==> src/rtl/dense_layer2_mac.sv <==
// Layer-2 dense stage: OUT_SIZE sequential dot products on one shared signed multiplier,
// each rescaled by SHIFT and saturated to OUT_W. Optional argmax enabled by `define ARGMAX_EN.
module dense_layer2_mac #(
   parameter int unsigned IN_SIZE  = 16,
   parameter int unsigned OUT_SIZE = 10,
   parameter int unsigned W        = 8,
   parameter int unsigned ACC_W    = 24,
   parameter int unsigned SHIFT    = 7,
   parameter int unsigned OUT_W    = 8
) (
   input  logic                            clk,
   input  logic                            rst,
   input  logic                            start,
   input  logic                            weights_valid,
   input  logic [IN_SIZE*OUT_SIZE*W-1:0]   weights,
   input  logic [IN_SIZE*W-1:0]            act_in,
   output logic [OUT_SIZE*OUT_W-1:0]       result,
   output logic [$clog2(OUT_SIZE)-1:0]     class_idx,
   output logic                            busy,
   output logic                            done
);

   localparam int unsigned I_W = $clog2(IN_SIZE);
   localparam int unsigned O_W = $clog2(OUT_SIZE);
   localparam logic signed [ACC_W-1:0] SAT_MAX = ACC_W'((2 ** (OUT_W - 1)) - 1);
   localparam logic signed [ACC_W-1:0] SAT_MIN = ~SAT_MAX;

   typedef enum logic [2:0] {S_IDLE, S_WAIT_W, S_MAC, S_STORE, S_DONE} state_t;

   state_t                    state_q, state_d;
   logic [IN_SIZE*W-1:0]      act_q, act_d;
   logic signed [ACC_W-1:0]   acc_q, acc_d;
   logic [I_W-1:0]            i_q, i_d;
   logic [O_W-1:0]            o_q, o_d;
   logic [OUT_SIZE*OUT_W-1:0] result_q, result_d;
   logic                      busy_q, busy_d;
   logic                      done_q, done_d;

   logic signed [W-1:0]       act_sel_c;
   logic signed [W-1:0]       w_sel_c;
   logic signed [2*W-1:0]     prod_c;
   logic signed [ACC_W-1:0]   shifted_c;
   logic signed [OUT_W-1:0]   sat_c;

   assign act_sel_c = act_q[int'(i_q)*W +: W];
   assign w_sel_c   = weights[(int'(o_q)*IN_SIZE + int'(i_q))*W +: W];
   assign prod_c    = act_sel_c * w_sel_c;
   assign shifted_c = acc_q >>> SHIFT;

   // Clamp the rescaled accumulator into the signed OUT_W range
   always_comb begin
      if (shifted_c > SAT_MAX)      sat_c = OUT_W'(SAT_MAX);
      else if (shifted_c < SAT_MIN) sat_c = OUT_W'(SAT_MIN);
      else                          sat_c = OUT_W'(shifted_c);
   end

`ifdef ARGMAX_EN
   logic signed [OUT_W-1:0] best_val_q, best_val_d;
   logic [O_W-1:0]          class_idx_q, class_idx_d;
`endif

   always_comb begin
      state_d  = state_q;
      act_d    = act_q;
      acc_d    = acc_q;
      i_d      = i_q;
      o_d      = o_q;
      result_d = result_q;
      busy_d   = (state_q == S_WAIT_W) || (state_q == S_MAC) || (state_q == S_STORE);
      done_d   = (state_q == S_DONE);
`ifdef ARGMAX_EN
      best_val_d  = best_val_q;
      class_idx_d = class_idx_q;
`endif
      case (state_q)
         S_IDLE, S_DONE: begin
            if (start) begin
               act_d    = act_in;
               acc_d    = '0;
               i_d      = '0;
               o_d      = '0;
               result_d = '0;
               done_d   = 1'b0;
`ifdef ARGMAX_EN
               best_val_d  = '0;
               class_idx_d = '0;
`endif
               state_d  = weights_valid ? S_MAC : S_WAIT_W;
            end
         end
         S_WAIT_W: begin
            if (weights_valid) state_d = S_MAC;
         end
         S_MAC: begin
            acc_d = acc_q + ACC_W'(prod_c);
            if (i_q == I_W'(IN_SIZE - 1)) begin
               i_d     = '0;
               state_d = S_STORE;
            end else begin
               i_d = i_q + I_W'(1);
            end
         end
         S_STORE: begin
            result_d[int'(o_q)*OUT_W +: OUT_W] = sat_c;
            acc_d = '0;
`ifdef ARGMAX_EN
            // Strict greater-than keeps the lower index on ties
            if ((o_q == '0) || (sat_c > best_val_q)) begin
               best_val_d  = sat_c;
               class_idx_d = o_q;
            end
`endif
            if (o_q == O_W'(OUT_SIZE - 1)) begin
               state_d = S_DONE;
            end else begin
               o_d     = o_q + O_W'(1);
               state_d = S_MAC;
            end
         end
         default: state_d = S_IDLE;
      endcase
   end

   always_ff @(posedge clk or posedge rst) begin
      if (rst) begin
         state_q  <= S_IDLE;
         act_q    <= '0;
         acc_q    <= '0;
         i_q      <= '0;
         o_q      <= '0;
         result_q <= '0;
         busy_q   <= 1'b0;
         done_q   <= 1'b0;
`ifdef ARGMAX_EN
         best_val_q  <= '0;
         class_idx_q <= '0;
`endif
      end else begin
         state_q  <= state_d;
         act_q    <= act_d;
         acc_q    <= acc_d;
         i_q      <= i_d;
         o_q      <= o_d;
         result_q <= result_d;
         busy_q   <= busy_d;
         done_q   <= done_d;
`ifdef ARGMAX_EN
         best_val_q  <= best_val_d;
         class_idx_q <= class_idx_d;
`endif
      end
   end

   assign result = result_q;
   assign busy   = busy_q;
   assign done   = done_q;
`ifdef ARGMAX_EN
   assign class_idx = class_idx_q;
`else
   assign class_idx = '0;
`endif

endmodule

==> config.mk <==
export PLATFORM = asap7
export DESIGN_NAME = dense_layer2_mac
export DESIGN_NICKNAME = d
export VERILOG_FILES = /design/src/rtl/dense_layer2_mac.sv
export SDC_FILE = /design/constraint.sdc
export NUM_CORES = 1
export LEC_CHECK = 0
export BUFFER_PORTS_ARGS = -buffer_cell BUFx2_ASAP7_75t_R
export CAP_MARGIN = 0
export CORE_AREA = 1.5 1.5 49.5 49.7
export CORNER = BC
export CTS_BUF_LIST = BUFx8_ASAP7_75t_R
export DETAILED_ROUTE_END_ITERATION = 12
export DIE_AREA = 0 0 51 51.2
export SYNTH_ARGS = -nofsm -noshare
export SYNTH_HDL_FRONTEND = slang
export SYNTH_SLANG_ARGS = --single-unit
==> constraint.sdc <==
# times in ps, capacitances in fF
create_clock -name clk -period 2520 [get_ports clk]
set_input_delay 0 -clock clk [delete_from_list [all_inputs] [get_ports clk]]
set_output_delay 0 -clock clk [all_outputs]
set_load 2 [all_outputs]
==> asap7_excerpts/config.mk <==
# From asap7/config.mk (excerpt)
# The design's config.mk overrides what is set with ?=.
export DONT_USE_CELLS          = *x1p*_ASAP7* *xp*_ASAP7*
export DONT_USE_CELLS          += SDF* ICG*
export MIN_ROUTING_LAYER       ?= M2
export MIN_CLK_ROUTING_LAYER   ?= M4
export MAX_ROUTING_LAYER       ?= M7
==> asap7_excerpts/tech.lef <==
# From asap7/lef/asap7_tech_1x_201209.lef (excerpt)
LAYER M1
  TYPE ROUTING ;
  DIRECTION VERTICAL ;
  PITCH 0.036 ;
  WIDTH 0.018 ;
END M1
LAYER M2
  TYPE ROUTING ;
  DIRECTION HORIZONTAL ;
  WIDTH 0.018 ;
  PITCH 0.045 0.036 ;
END M2
LAYER M3
  TYPE ROUTING ;
  DIRECTION VERTICAL ;
  PITCH 0.036 ;
  WIDTH 0.018 ;
END M3
LAYER M4
  TYPE ROUTING ;
  DIRECTION HORIZONTAL ;
  PITCH 0.048 ;
  WIDTH 0.024 ;
END M4
LAYER M5
  TYPE ROUTING ;
  DIRECTION VERTICAL ;
  PITCH 0.048 ;
  WIDTH 0.024 ;
END M5
LAYER M6
  TYPE ROUTING ;
  DIRECTION HORIZONTAL ;
  PITCH 0.064 ;
  WIDTH 0.032 ;
END M6
LAYER M7
  TYPE ROUTING ;
  DIRECTION VERTICAL ;
  PITCH 0.064 ;
  WIDTH 0.032 ;
  TYPE ROUTING ;
  DIRECTION VERTICAL ;
END M7
# From asap7/lef/asap7sc7p5t_28_R_1x_220121a.lef (excerpt)
SITE asap7sc7p5t
  CLASS CORE ;
  SIZE 0.054 BY 0.270 ;
END asap7sc7p5t
==> asap7_excerpts/setRC.tcl <==
# From asap7/setRC.tcl (excerpt)
# Resistance in kohm and capacitance in fF, per um of wire. Final timing uses extracted values instead.
set_layer_rc -layer M2 -resistance 4.62311E-02 -capacitance 1.84542E-01
set_layer_rc -layer M3 -resistance 3.63251E-02 -capacitance 1.53955E-01
set_layer_rc -layer M4 -resistance 2.03083E-02 -capacitance 1.89434E-01
set_layer_rc -layer M5 -resistance 1.93005E-02 -capacitance 1.71593E-01
set_layer_rc -layer M6 -resistance 1.18619E-02 -capacitance 1.76146E-01
set_layer_rc -layer M7 -resistance 1.25311E-02 -capacitance 1.47030E-01
set_wire_rc -signal -resistance 3.23151E-02 -capacitance 1.73323E-01
set_wire_rc -clock -resistance 5.13971E-02 -capacitance 1.44549E-01
==> asap7_excerpts/cells.lib <==
/* Parts of the Liberty data used for synthesis and timing (excerpt, values as in the source).
   Cells: for some kinds of gate, the type with the most instances after synthesis. Some cells of
   the worst setup path after synthesis are included. Some of that path's arcs have their delay
   table, with only the index points near the path's slews and loads. Of an arc's conditions, only
   those that set its delay on the path are kept. All files have the units and conditions of the
   first. Other cells, attributes and tables are omitted. */
/* asap7/lib/NLDM/asap7sc7p5t_AO_RVT_FF_nldm_211120.lib.gz */
library (asap7sc7p5t_AO_RVT_FF_nldm_211120) {
  delay_model : table_lookup;
  capacitive_load_unit (1,ff);
  leakage_power_unit : "1pW";
  time_unit : "1ps";
  voltage_unit : "1V";
  nom_temperature : 0;
  nom_voltage : 0.77;
  operating_conditions (PVT_0P77V_0C) {
    process : 1;
    temperature : 0;
    voltage : 0.77;
  }
  lu_table_template (delay_template_7x7_x1) {
    variable_1 : input_net_transition;
    variable_2 : total_output_net_capacitance;
  }
  cell (AO22x1_ASAP7_75t_R) {
    area : 0.13122;
    pin (Y) {
      direction : output;
      function : "(A1 * A2) + (B1 * B2)";
      timing () {
        related_pin : "A2";
        timing_sense : positive_unate;
        timing_type : combinational;
        when : "(A1 * !B1 * !B2)";
        cell_rise (delay_template_7x7_x1) {
          index_1 ("10, 20, 40");
          index_2 ("0.72, 1.44");
          values ( \
            "17.4207, 19.8389", \
            "20.3107, 22.7247", \
            "24.499, 26.935" \
          );
        }
      }
    }
    pin (A1) {
      direction : input;
      capacitance : 0.415121;
    }
    pin (A2) {
      direction : input;
      capacitance : 0.451093;
    }
    pin (B1) {
      direction : input;
      capacitance : 0.439486;
    }
    pin (B2) {
      direction : input;
      capacitance : 0.466129;
    }
  }
}
/* asap7/lib/NLDM/asap7sc7p5t_INVBUF_RVT_FF_nldm_220122.lib.gz */
library (asap7sc7p5t_INVBUF_RVT_FF_nldm_211120) {
  cell (INVx1_ASAP7_75t_R) {
    area : 0.04374;
    leakage_power () {
      value : 32.6162;
    }
    pin (Y) {
      direction : output;
      function : "!A";
    }
    pin (A) {
      direction : input;
      capacitance : 0.683716;
    }
  }
}
/* asap7/lib/NLDM/asap7sc7p5t_OA_RVT_FF_nldm_211120.lib.gz */
library (asap7sc7p5t_OA_RVT_FF_nldm_211120) {
  lu_table_template (delay_template_7x7_x1) {
    variable_1 : input_net_transition;
    variable_2 : total_output_net_capacitance;
  }
  cell (OA211x2_ASAP7_75t_R) {
    area : 0.11664;
    leakage_power () {
      value : 109.87;
    }
    pin (Y) {
      direction : output;
      function : "(A1 * B * C) + (A2 * B * C)";
    }
    pin (A1) {
      direction : input;
      capacitance : 0.541166;
    }
    pin (A2) {
      direction : input;
      capacitance : 0.570419;
    }
    pin (B) {
      direction : input;
      capacitance : 0.437017;
    }
    pin (C) {
      direction : input;
      capacitance : 0.447261;
    }
  }
  cell (OAI21x1_ASAP7_75t_R) {
    area : 0.11664;
    pin (Y) {
      direction : output;
      function : "(!A1 * !A2) + (!B)";
      timing () {
        related_pin : "B";
        timing_sense : negative_unate;
        timing_type : combinational;
        when : "(!A1 * A2)";
        cell_fall (delay_template_7x7_x1) {
          index_1 ("10, 20");
          index_2 ("1.44, 2.88");
          values ( \
            "9.36725, 12.2977", \
            "11.7389, 15.2334" \
          );
        }
      }
    }
    pin (A1) {
      direction : input;
      capacitance : 1.23921;
    }
    pin (A2) {
      direction : input;
      capacitance : 1.07892;
    }
    pin (B) {
      direction : input;
      capacitance : 1.37889;
    }
  }
}
/* asap7/lib/NLDM/asap7sc7p5t_SIMPLE_RVT_FF_nldm_211120.lib.gz */
library (asap7sc7p5t_SIMPLE_RVT_FF_nldm_250407) {
  lu_table_template (delay_template_7x7) {
    variable_1 : input_net_transition;
    variable_2 : total_output_net_capacitance;
  }
  cell (AND3x1_ASAP7_75t_R) {
    area : 0.08748;
    pin (Y) {
      direction : output;
      function : "(A * B * C)";
      timing () {
        related_pin : "B";
        timing_sense : positive_unate;
        timing_type : combinational;
        cell_rise (delay_template_7x7) {
          index_1 ("5, 10");
          index_2 ("0.72, 1.44");
          values ( \
            "16.7725, 19.377", \
            "17.7186, 20.3156" \
          );
        }
      }
    }
    pin (A) {
      direction : input;
      capacitance : 0.653322;
    }
    pin (B) {
      direction : input;
      capacitance : 0.612447;
    }
    pin (C) {
      direction : input;
      capacitance : 0.645417;
    }
  }
  cell (NAND2x1_ASAP7_75t_R) {
    area : 0.08748;
    cell_leakage_power : 73.0228;
    leakage_power () {
      value : 73.0228;
    }
    pin (Y) {
      direction : output;
      function : "(!A) + (!B)";
      timing () {
        related_pin : "A";
        timing_sense : negative_unate;
        timing_type : combinational;
        cell_fall (delay_template_7x7) {
          index_1 ("10, 20, 40");
          index_2 ("0.72, 1.44");
          values ( \
            "6.52672, 8.19198", \
            "7.63134, 9.55224", \
            "8.94421, 11.3913" \
          );
        }
      }
    }
    pin (A) {
      direction : input;
      capacitance : 1.07898;
    }
    pin (B) {
      direction : input;
      capacitance : 1.08055;
    }
  }
  cell (XNOR2x1_ASAP7_75t_R) {
    area : 0.17496;
    pin (Y) {
      direction : output;
      function : "(A * B) + (!A * !B)";
      timing () {
        related_pin : "A";
        timing_sense : positive_unate;
        timing_type : combinational;
        when : "B";
        cell_rise (delay_template_7x7) {
          index_1 ("5, 10, 20");
          index_2 ("0.72, 1.44, 2.88");
          values ( \
            "14.2597, 15.7029, 18.1347", \
            "15.6553, 17.0891, 19.5272", \
            "18.3108, 19.7479, 22.2074" \
          );
        }
      }
    }
    pin (A) {
      direction : input;
      capacitance : 1.68122;
    }
    pin (B) {
      direction : input;
      capacitance : 1.69924;
    }
  }
}
# After elaboration in Yosys (flattened, before gate mapping)
# Index checks and enable logic that the tools add are counted.
# classes
shift,4
mul,1
n_eq_ne,10
n_reduce_logical,13
muxes,20
addsub,5
magnitude_cmp,2
# op_table
op,n
1280-bit by 13-bit variable part select with 8-bit output,1
80-bit case mux with 2 select lines,1
128-bit by 8-bit variable part select with 8-bit output,1
80-bit bitwise mux,1
80-bit two-way mux,1
"8-bit by 34-bit variable shift with 80-bit output, first input constant",1
8-bit by 34-bit variable part select with 80-bit output,1
24-bit case mux with 3 select lines,1
7-bit negator with 34-bit output,1
24-bit by 16-bit adder with 24-bit output,1
24-bit two-way mux,1
"17-bit by 8-bit greater-than comparator with 1-bit output, second input constant",1
"17-bit by 8-bit less-than comparator with 1-bit output, second input constant",1
8-bit by 8-bit multiplier with 16-bit output,1
8-bit two-way mux,2
4-bit case mux with 2 select lines,2
3-bit two-way mux,4
4-bit two-way mux,3
3-bit case mux with 4 select lines,1
8-bit by 4-bit adder with 9-bit output,1
"4-bit by 1-bit adder with 4-bit output, second input constant",2
"4-bit == test, second input constant",2
2-bit AND reduction,4
"3-bit by 2-bit == test with 1-bit output, second input constant",2
other kinds (12),18
# totals
output_inout_bits,86
ff_bits,245
word_cells,63
input_bits,1412

# Depth between registers and ports, before layout
# logic_depth
depth_word,6
depth_mapped,42
ltp_nobuf,35

# Worst setup path before layout
# No wires, ideal clock.
# synth_path
kind,register to register
start,reg i_q[1]
end,reg acc_q[23]
setup_time_ps,14.9
arrival_ps,964.2
path_stages_with_launch,42
required_time_ps,2505.1
slack_ps,1540.8
path_cell_list,DFFASRHQNx1 > BUFx3 > BUFx4f > BUFx3 > BUFx3 > BUFx2 > BUFx2 > BUFx2 > BUFx2 > BUFx2 > NAND2x1 > OA211x2 > AO21x1 > AO21x1 > AO21x1 > BUFx2 > NAND2x1 > FAx1 > [6 not listed] > BUFx3 > OR2x2 > FAx1 > FAx1 > INVx1 > AO221x1 > OAI21x1 > OAI22x1 > AO21x1 > AO32x1 > AO32x1 > AO22x1 > AND3x1 > AO211x2 > AO221x1 > AND4x1 > XNOR2x1 > AO32x1
# synth_via
elab_chain_len,5
# synth_lines
element,line_no,source
start: declaration,33,"logic [I_W-1:0] i_q, i_d;"
start signal: assignment,142,i_q <= i_d;
8-bit by 4-bit adder with 9-bit output,46,assign w_sel_c = weights[(int'(o_q)*IN_SIZE + int'(i_q))*W +: W];
1280-bit by 13-bit variable part select with 8-bit output,46,
8-bit by 8-bit multiplier with 16-bit output (*),47,assign prod_c = act_sel_c * w_sel_c;
24-bit by 16-bit adder with 24-bit output (*),95,acc_d = acc_q + ACC_W'(prod_c);
24-bit case mux with 3 select lines (*),75,case (state_q)
end signal: assignment,128,acc_q <= '0;
end signal: assignment,141,acc_q <= acc_d;
end: declaration,32,"logic signed [ACC_W-1:0] acc_q, acc_d;"
# Mark *: on every way between the ends. The rest lies on a longest branch, timed or not.
# A chain may end at the register's enable or synchronous reset.

# Worst setup path in the final report
# layout_path
start,reg i_q[0]
end,reg acc_q[23]
# The elaborated chain is that of the path after synthesis.

# Use of the excerpt's cells after synthesis
# synth_cell_usage
lib_cell,n,total_area_um2
INVx1,549,24.013
NAND2x1,534,46.714
OA211x2,425,49.572
OAI21x1,141,16.446
AND3x1,90,7.873
AO22x1,3,0.394
XNOR2x1,2,0.350
types not in the excerpt (45),2518,324.259
all cells,4262,469.622

# Cell delays on the worst setup path before layout
# No wires, ideal clock.
# synth_path_start
kind,register to register
launch_clk_at_ps,0.0
# synth_path_arcs
lib_cell,pins,edges,input_transition_ps,load_fF,cell_delay_ps
DFFASRHQNx1,CLK to QN,rise to rise,0.0,1.38,38.6
BUFx3,A to Y,rise to rise,18.0,7.86,21.8
BUFx4f,A to Y,rise to rise,18.9,9.50,21.2
BUFx3,A to Y,rise to rise,17.5,5.37,19.3
BUFx3,A to Y,rise to rise,14.1,6.69,19.6
BUFx2,A to Y,rise to rise,16.6,9.03,27.0
BUFx2,A to Y,rise to rise,29.6,7.68,27.9
BUFx2,A to Y,rise to rise,26.0,8.12,27.8
BUFx2,A to Y,rise to rise,27.2,6.07,25.3
BUFx2,A to Y,rise to rise,21.2,5.81,23.8
NAND2x1,A to Y,rise to fall,20.3,0.43,6.9
OA211x2,B to Y,fall to fall,8.5,0.63,25.1
[20 not listed],n/a,n/a,n/a,n/a,n/a
OAI21x1,B to Y,rise to fall,13.5,2.19,11.8
OAI22x1,A1 to Y,fall to rise,15.6,1.70,12.3
AO21x1,A1 to Y,rise to rise,20.1,1.63,17.5
AO32x1,A1 to Y,rise to rise,13.1,1.53,21.5
AO32x1,A3 to Y,rise to rise,14.5,3.41,26.9
AO22x1,A2 to Y,rise to rise,25.1,0.61,21.0
AND3x1,B to Y,rise to rise,8.8,0.94,18.3
AO211x2,C to Y,rise to rise,10.9,2.62,19.7
AO221x1,A2 to Y,rise to rise,13.0,0.63,21.0
AND4x1,D to Y,rise to rise,9.3,1.64,25.6
XNOR2x1,A to Y,rise to rise,15.9,0.44,16.7
AO32x1,B2 to Y,rise to rise,11.3,0.62,17.4
# synth_capture
arrival_ps,964.2
required_time_ps,2505.1
slack_ps,1540.8

==> results.json <==
{
  "critical_path.max_stage_delay_ps": 157,
  "numClockSinks": 245,
  "hold_class": "in2async",
  "drv_slew": 148,
  "postCtsSetupRepairBufs": 0,
  "post_cts_resized": 0,
  "r2r_end": "acc_q[23]$_DFFE_PP0P_",
  "yosysUniqueCellTypes": 52,
  "clock-skew-final_ps": 6.98,
  "compound_gate_fraction_of_synth_area_pct": 34.1,
  "port-buffer-count": 1493,
  "m4RoutedLength_um": 4190,
  "tns_ps": 0,
  "detailedRoute.firstIterationViolations": 1202,
  "crit_path_top_delay_cell": "FAx1_ASAP7_75t_R",
  "drt-m2-wl_um": 9200,
  "dieArea_um2": 2610,
  "post_synthesis_async_set_or_reset_flop_share_pct": 100,
  "first_global_vias": 47200,
  "synth_comb_area_leader": "compound AO/OA/AOI/OAI gates",
  "postCtsHoldBufs": 607,
  "path_class": "reg2reg",
  "drt-wirelength-per-cell_um": 4.10,
  "num-nets-final": 7802,
  "setup_viol": 0,
  "worst_ep_required_time_ps": 2572,
  "violations_in_the_final_reports": "max-slew violations",
  "fp.coreArea_um2": 2300,
  "initial_utilization_pct": 20.4,
  "detailroute.wirelength.m3_um": 12500,
  "setup.worst_path.end_class": "register",
  "clock_insertion_delay_at_the_later_pin_of_the_skew_report_ps": 67,
  "arrival_ps": 1436,
  "tritoncts.num_buffers": 34,
  "cts.htree.levels": 2,
  "synth.yosys.seq_area_share_pct": 19.8,
  "grt_overflow": 0,
  "via_count": 51600,
  "drc": 0,
  "synthesis.instances": 4262,
  "num_antenna_cells": 0,
  "final-hold-violation-count": 0,
  "yosys.area_share.xor_xnor_pct": 3.01,
  "fill_cells": 10600,
  "worst_r2r_path_depth": 31,
  "worst_setup_path_start_kind": "register",
  "fp.dieH_um": 51.2,
  "die_width_um": 51,
  "tightest_slew_ps": 398,
  "root_buffer": "BUFx8_ASAP7_75t_R",
  "cp_max_fo": 132,
  "route.detailed.vias_per_inst": 7.61,
  "slew_headroom_pct": -24.4,
  "synth_flop_cell": "DFFASRHQNx1_ASAP7_75t_R",
  "run_status": "finished with violations",
  "timing.final.crit_share_pct": 54.9,
  "detailedRoute.firstPassIterationCount": 4,
  "unrepaired_setup_endpoints_after_global_routing": "false",
  "clkTransAtPathRegs_ps": 12,
  "ys_ff_latch": 245,
  "period_needed_ps": 1384,
  "gpl.final_weighted_congestion": 0.622,
  "grt_max_degree": 133,
  "synthesis.yosys.warnings": 1,
  "grt_pass1_wl_um": 36300,
  "syn_to_final_growth_pct": 34.2,
  "grt_usage_pct": 12.1,
  "post_synth_and_or_nand_nor_area_fraction_pct": 27.9,
  "drv_cap": 0,
  "worst_case_clock_buffer_depth": 3,
  "layout_cell_share_with_drive_strength_beyond_1_pct": 54.2,
  "r2r_slack_ps": 1136,
  "postRouteWirelength_um": 27800,
  "hpwl_um": 22200,
  "synth_adder_area_share_pct": 3.39,
  "syn-mean-instance-area_um2": 0.110,
  "num_rows": 178,
  "achievable-frequency_ghz": 0.723,
  "crit-reg2reg-launch": "i_q[0]$_DFFE_PP0P_",
  "route.antenna.remaining_nets": 0,
  "synthesis.area_um2": 470,
  "tritoncts": "done",
  "design.portCount": 1498
}
==> cell type report <==
| class | count | area, um^2 | share of cell area (%) |
|---|---|---|---|
| inverter | 552 | 24.4 | 3.88 |
| multi-input combinational | 3084 | 321 | 51.0 |
| tap | 446 | 13.0 | 2.06 |
| clock buffer | 37 | 6.47 | 1.03 |
| clock inverter | 18 | 1.12 | 0.178 |
| timing repair buffer | 2153 | 160 | 25.4 |
| tie | 249 | 10.9 | 1.73 |
| sequential | 245 | 92.9 | 14.7 |
==> how the worst max path moves through the flow <==
stage	depth (start not counted)	to	from
detailed placement	31	acc_q[23]$_DFFE_PP0P_	i_q[0]$_DFFE_PP0P_
finish	31	acc_q[23]$_DFFE_PP0P_	i_q[0]$_DFFE_PP0P_
global route	31	acc_q[23]$_DFFE_PP0P_	i_q[0]$_DFFE_PP0P_
floorplan	41	acc_q[23]$_DFFE_PP0P_	i_q[1]$_DFFE_PP0P_
CTS	31	acc_q[23]$_DFFE_PP0P_	i_q[0]$_DFFE_PP0P_
global placement	31	acc_q[23]$_DFFE_PP0P_	i_q[0]$_DFFE_PP0P_
==> worst max-delay path: cells and delay by family (launching register included) <==
kind,cells,cell delay (ps)
buffers and inverters,6,207
xor gates and xnor gates,3,78
AOI/OAI and AO/OA,13,270
DFF,1,68
and+or+nand+nor,5,128
adders and majority gates,4,339
==> registers in the layout, summed over array words and instances, names as in the netlist <==
name / cells
acc_q: 24
busy: 1
done: 1
i_q: 4
result: 80
o_q: 4
act_q: 128
state_q: 3
==> cells in the mapped netlist (all sizes together), types with 34 or more instances <==
cell type / n / area share, %
OAI22: 35 / 1.1
OAI21: 141 / 3.5
DFFASRHQN: 245 / 20
AO21: 424 / 7.9
AOI21: 84 / 2.1
FA: 71 / 3.1
OR3: 295 / 5.5
OR2: 104 / 1.9
XNOR2: 60 / 2.1
BUF: 379 / 6.7
OR4: 40 / 0.87
OA21: 194 / 4.2
INV: 552 / 5.2
NOR2: 34 / 0.63
AND2: 348 / 6.5
NAND2: 534 / 9.9
AO221: 34 / 1.1
AND3: 91 / 1.7
OA211: 425 / 11
==> placed cells by master (no fill, tap or decap), types with 5 or more instances in the layout <==
cell type	instances
AND2x2_ASAP7_75t_R	348
AND3x1_ASAP7_75t_R	89
AND4x1_ASAP7_75t_R	18
AO211x2_ASAP7_75t_R	5
AO21x1_ASAP7_75t_R	424
AO221x1_ASAP7_75t_R	33
AO222x2_ASAP7_75t_R	7
AO32x1_ASAP7_75t_R	12
AOI211x1_ASAP7_75t_R	24
AOI21x1_ASAP7_75t_R	84
AOI22x1_ASAP7_75t_R	6
BUFx16f_ASAP7_75t_R	5
BUFx2_ASAP7_75t_R	2100
BUFx3_ASAP7_75t_R	32
BUFx6f_ASAP7_75t_R	16
BUFx8_ASAP7_75t_R	37
DFFASRHQNx1_ASAP7_75t_R	245
FAx1_ASAP7_75t_R	71
INVx1_ASAP7_75t_R	554
INVx2_ASAP7_75t_R	5
INVx3_ASAP7_75t_R	5
MAJx2_ASAP7_75t_R	11
NAND2x1_ASAP7_75t_R	533
NOR2x1_ASAP7_75t_R	33
OA211x2_ASAP7_75t_R	425
OA21x2_ASAP7_75t_R	194
OA221x2_ASAP7_75t_R	17
OA33x2_ASAP7_75t_R	10
OAI21x1_ASAP7_75t_R	141
OAI22x1_ASAP7_75t_R	35
OR2x2_ASAP7_75t_R	103
OR3x1_ASAP7_75t_R	295
OR4x1_ASAP7_75t_R	40
TIEHIx1_ASAP7_75t_R	245
XNOR2x2_ASAP7_75t_R	58
XOR2x2_ASAP7_75t_R	28
==> through the flow <==
step	util [%]	instance area [um^2]	hold WS (ps)	setup slack, ps	instances
6_report	27.3	630	3.00	1136	6784
5_1_grt	27.3	630	3.36	1188	6784
4_1_cts	27.3	629	0.0370	1319	6781
3_5_place_dp	25.0	577	16.5	1318	6119
3_3_place_gp	25.0	577	16.5	1322	6117
2_1_floorplan	-	480	4.88	1541	4509
==> routing by layer <==
layer	track usage, %	up-vias	part of all wire (%)
M1	-	18300	-
M2	24.3	27900	33
M3	23.4	4511	45
M4	6.99	932	15
M5	4.76	14	6.9
M6	0.154	8	0.15
M7	0	-	0
==> kinds of logic after synthesis <==
kind of cell / Yosys count
simple gates: 1478
compound gates: 1436
buf+inv: 931
flops: 245
xor+xnor: 88
fa+ha+maj: 82
other cells: 2
Power is not shown: default switching activity piles up to over one toggle a cycle in this logic, so the estimate is an artifact.
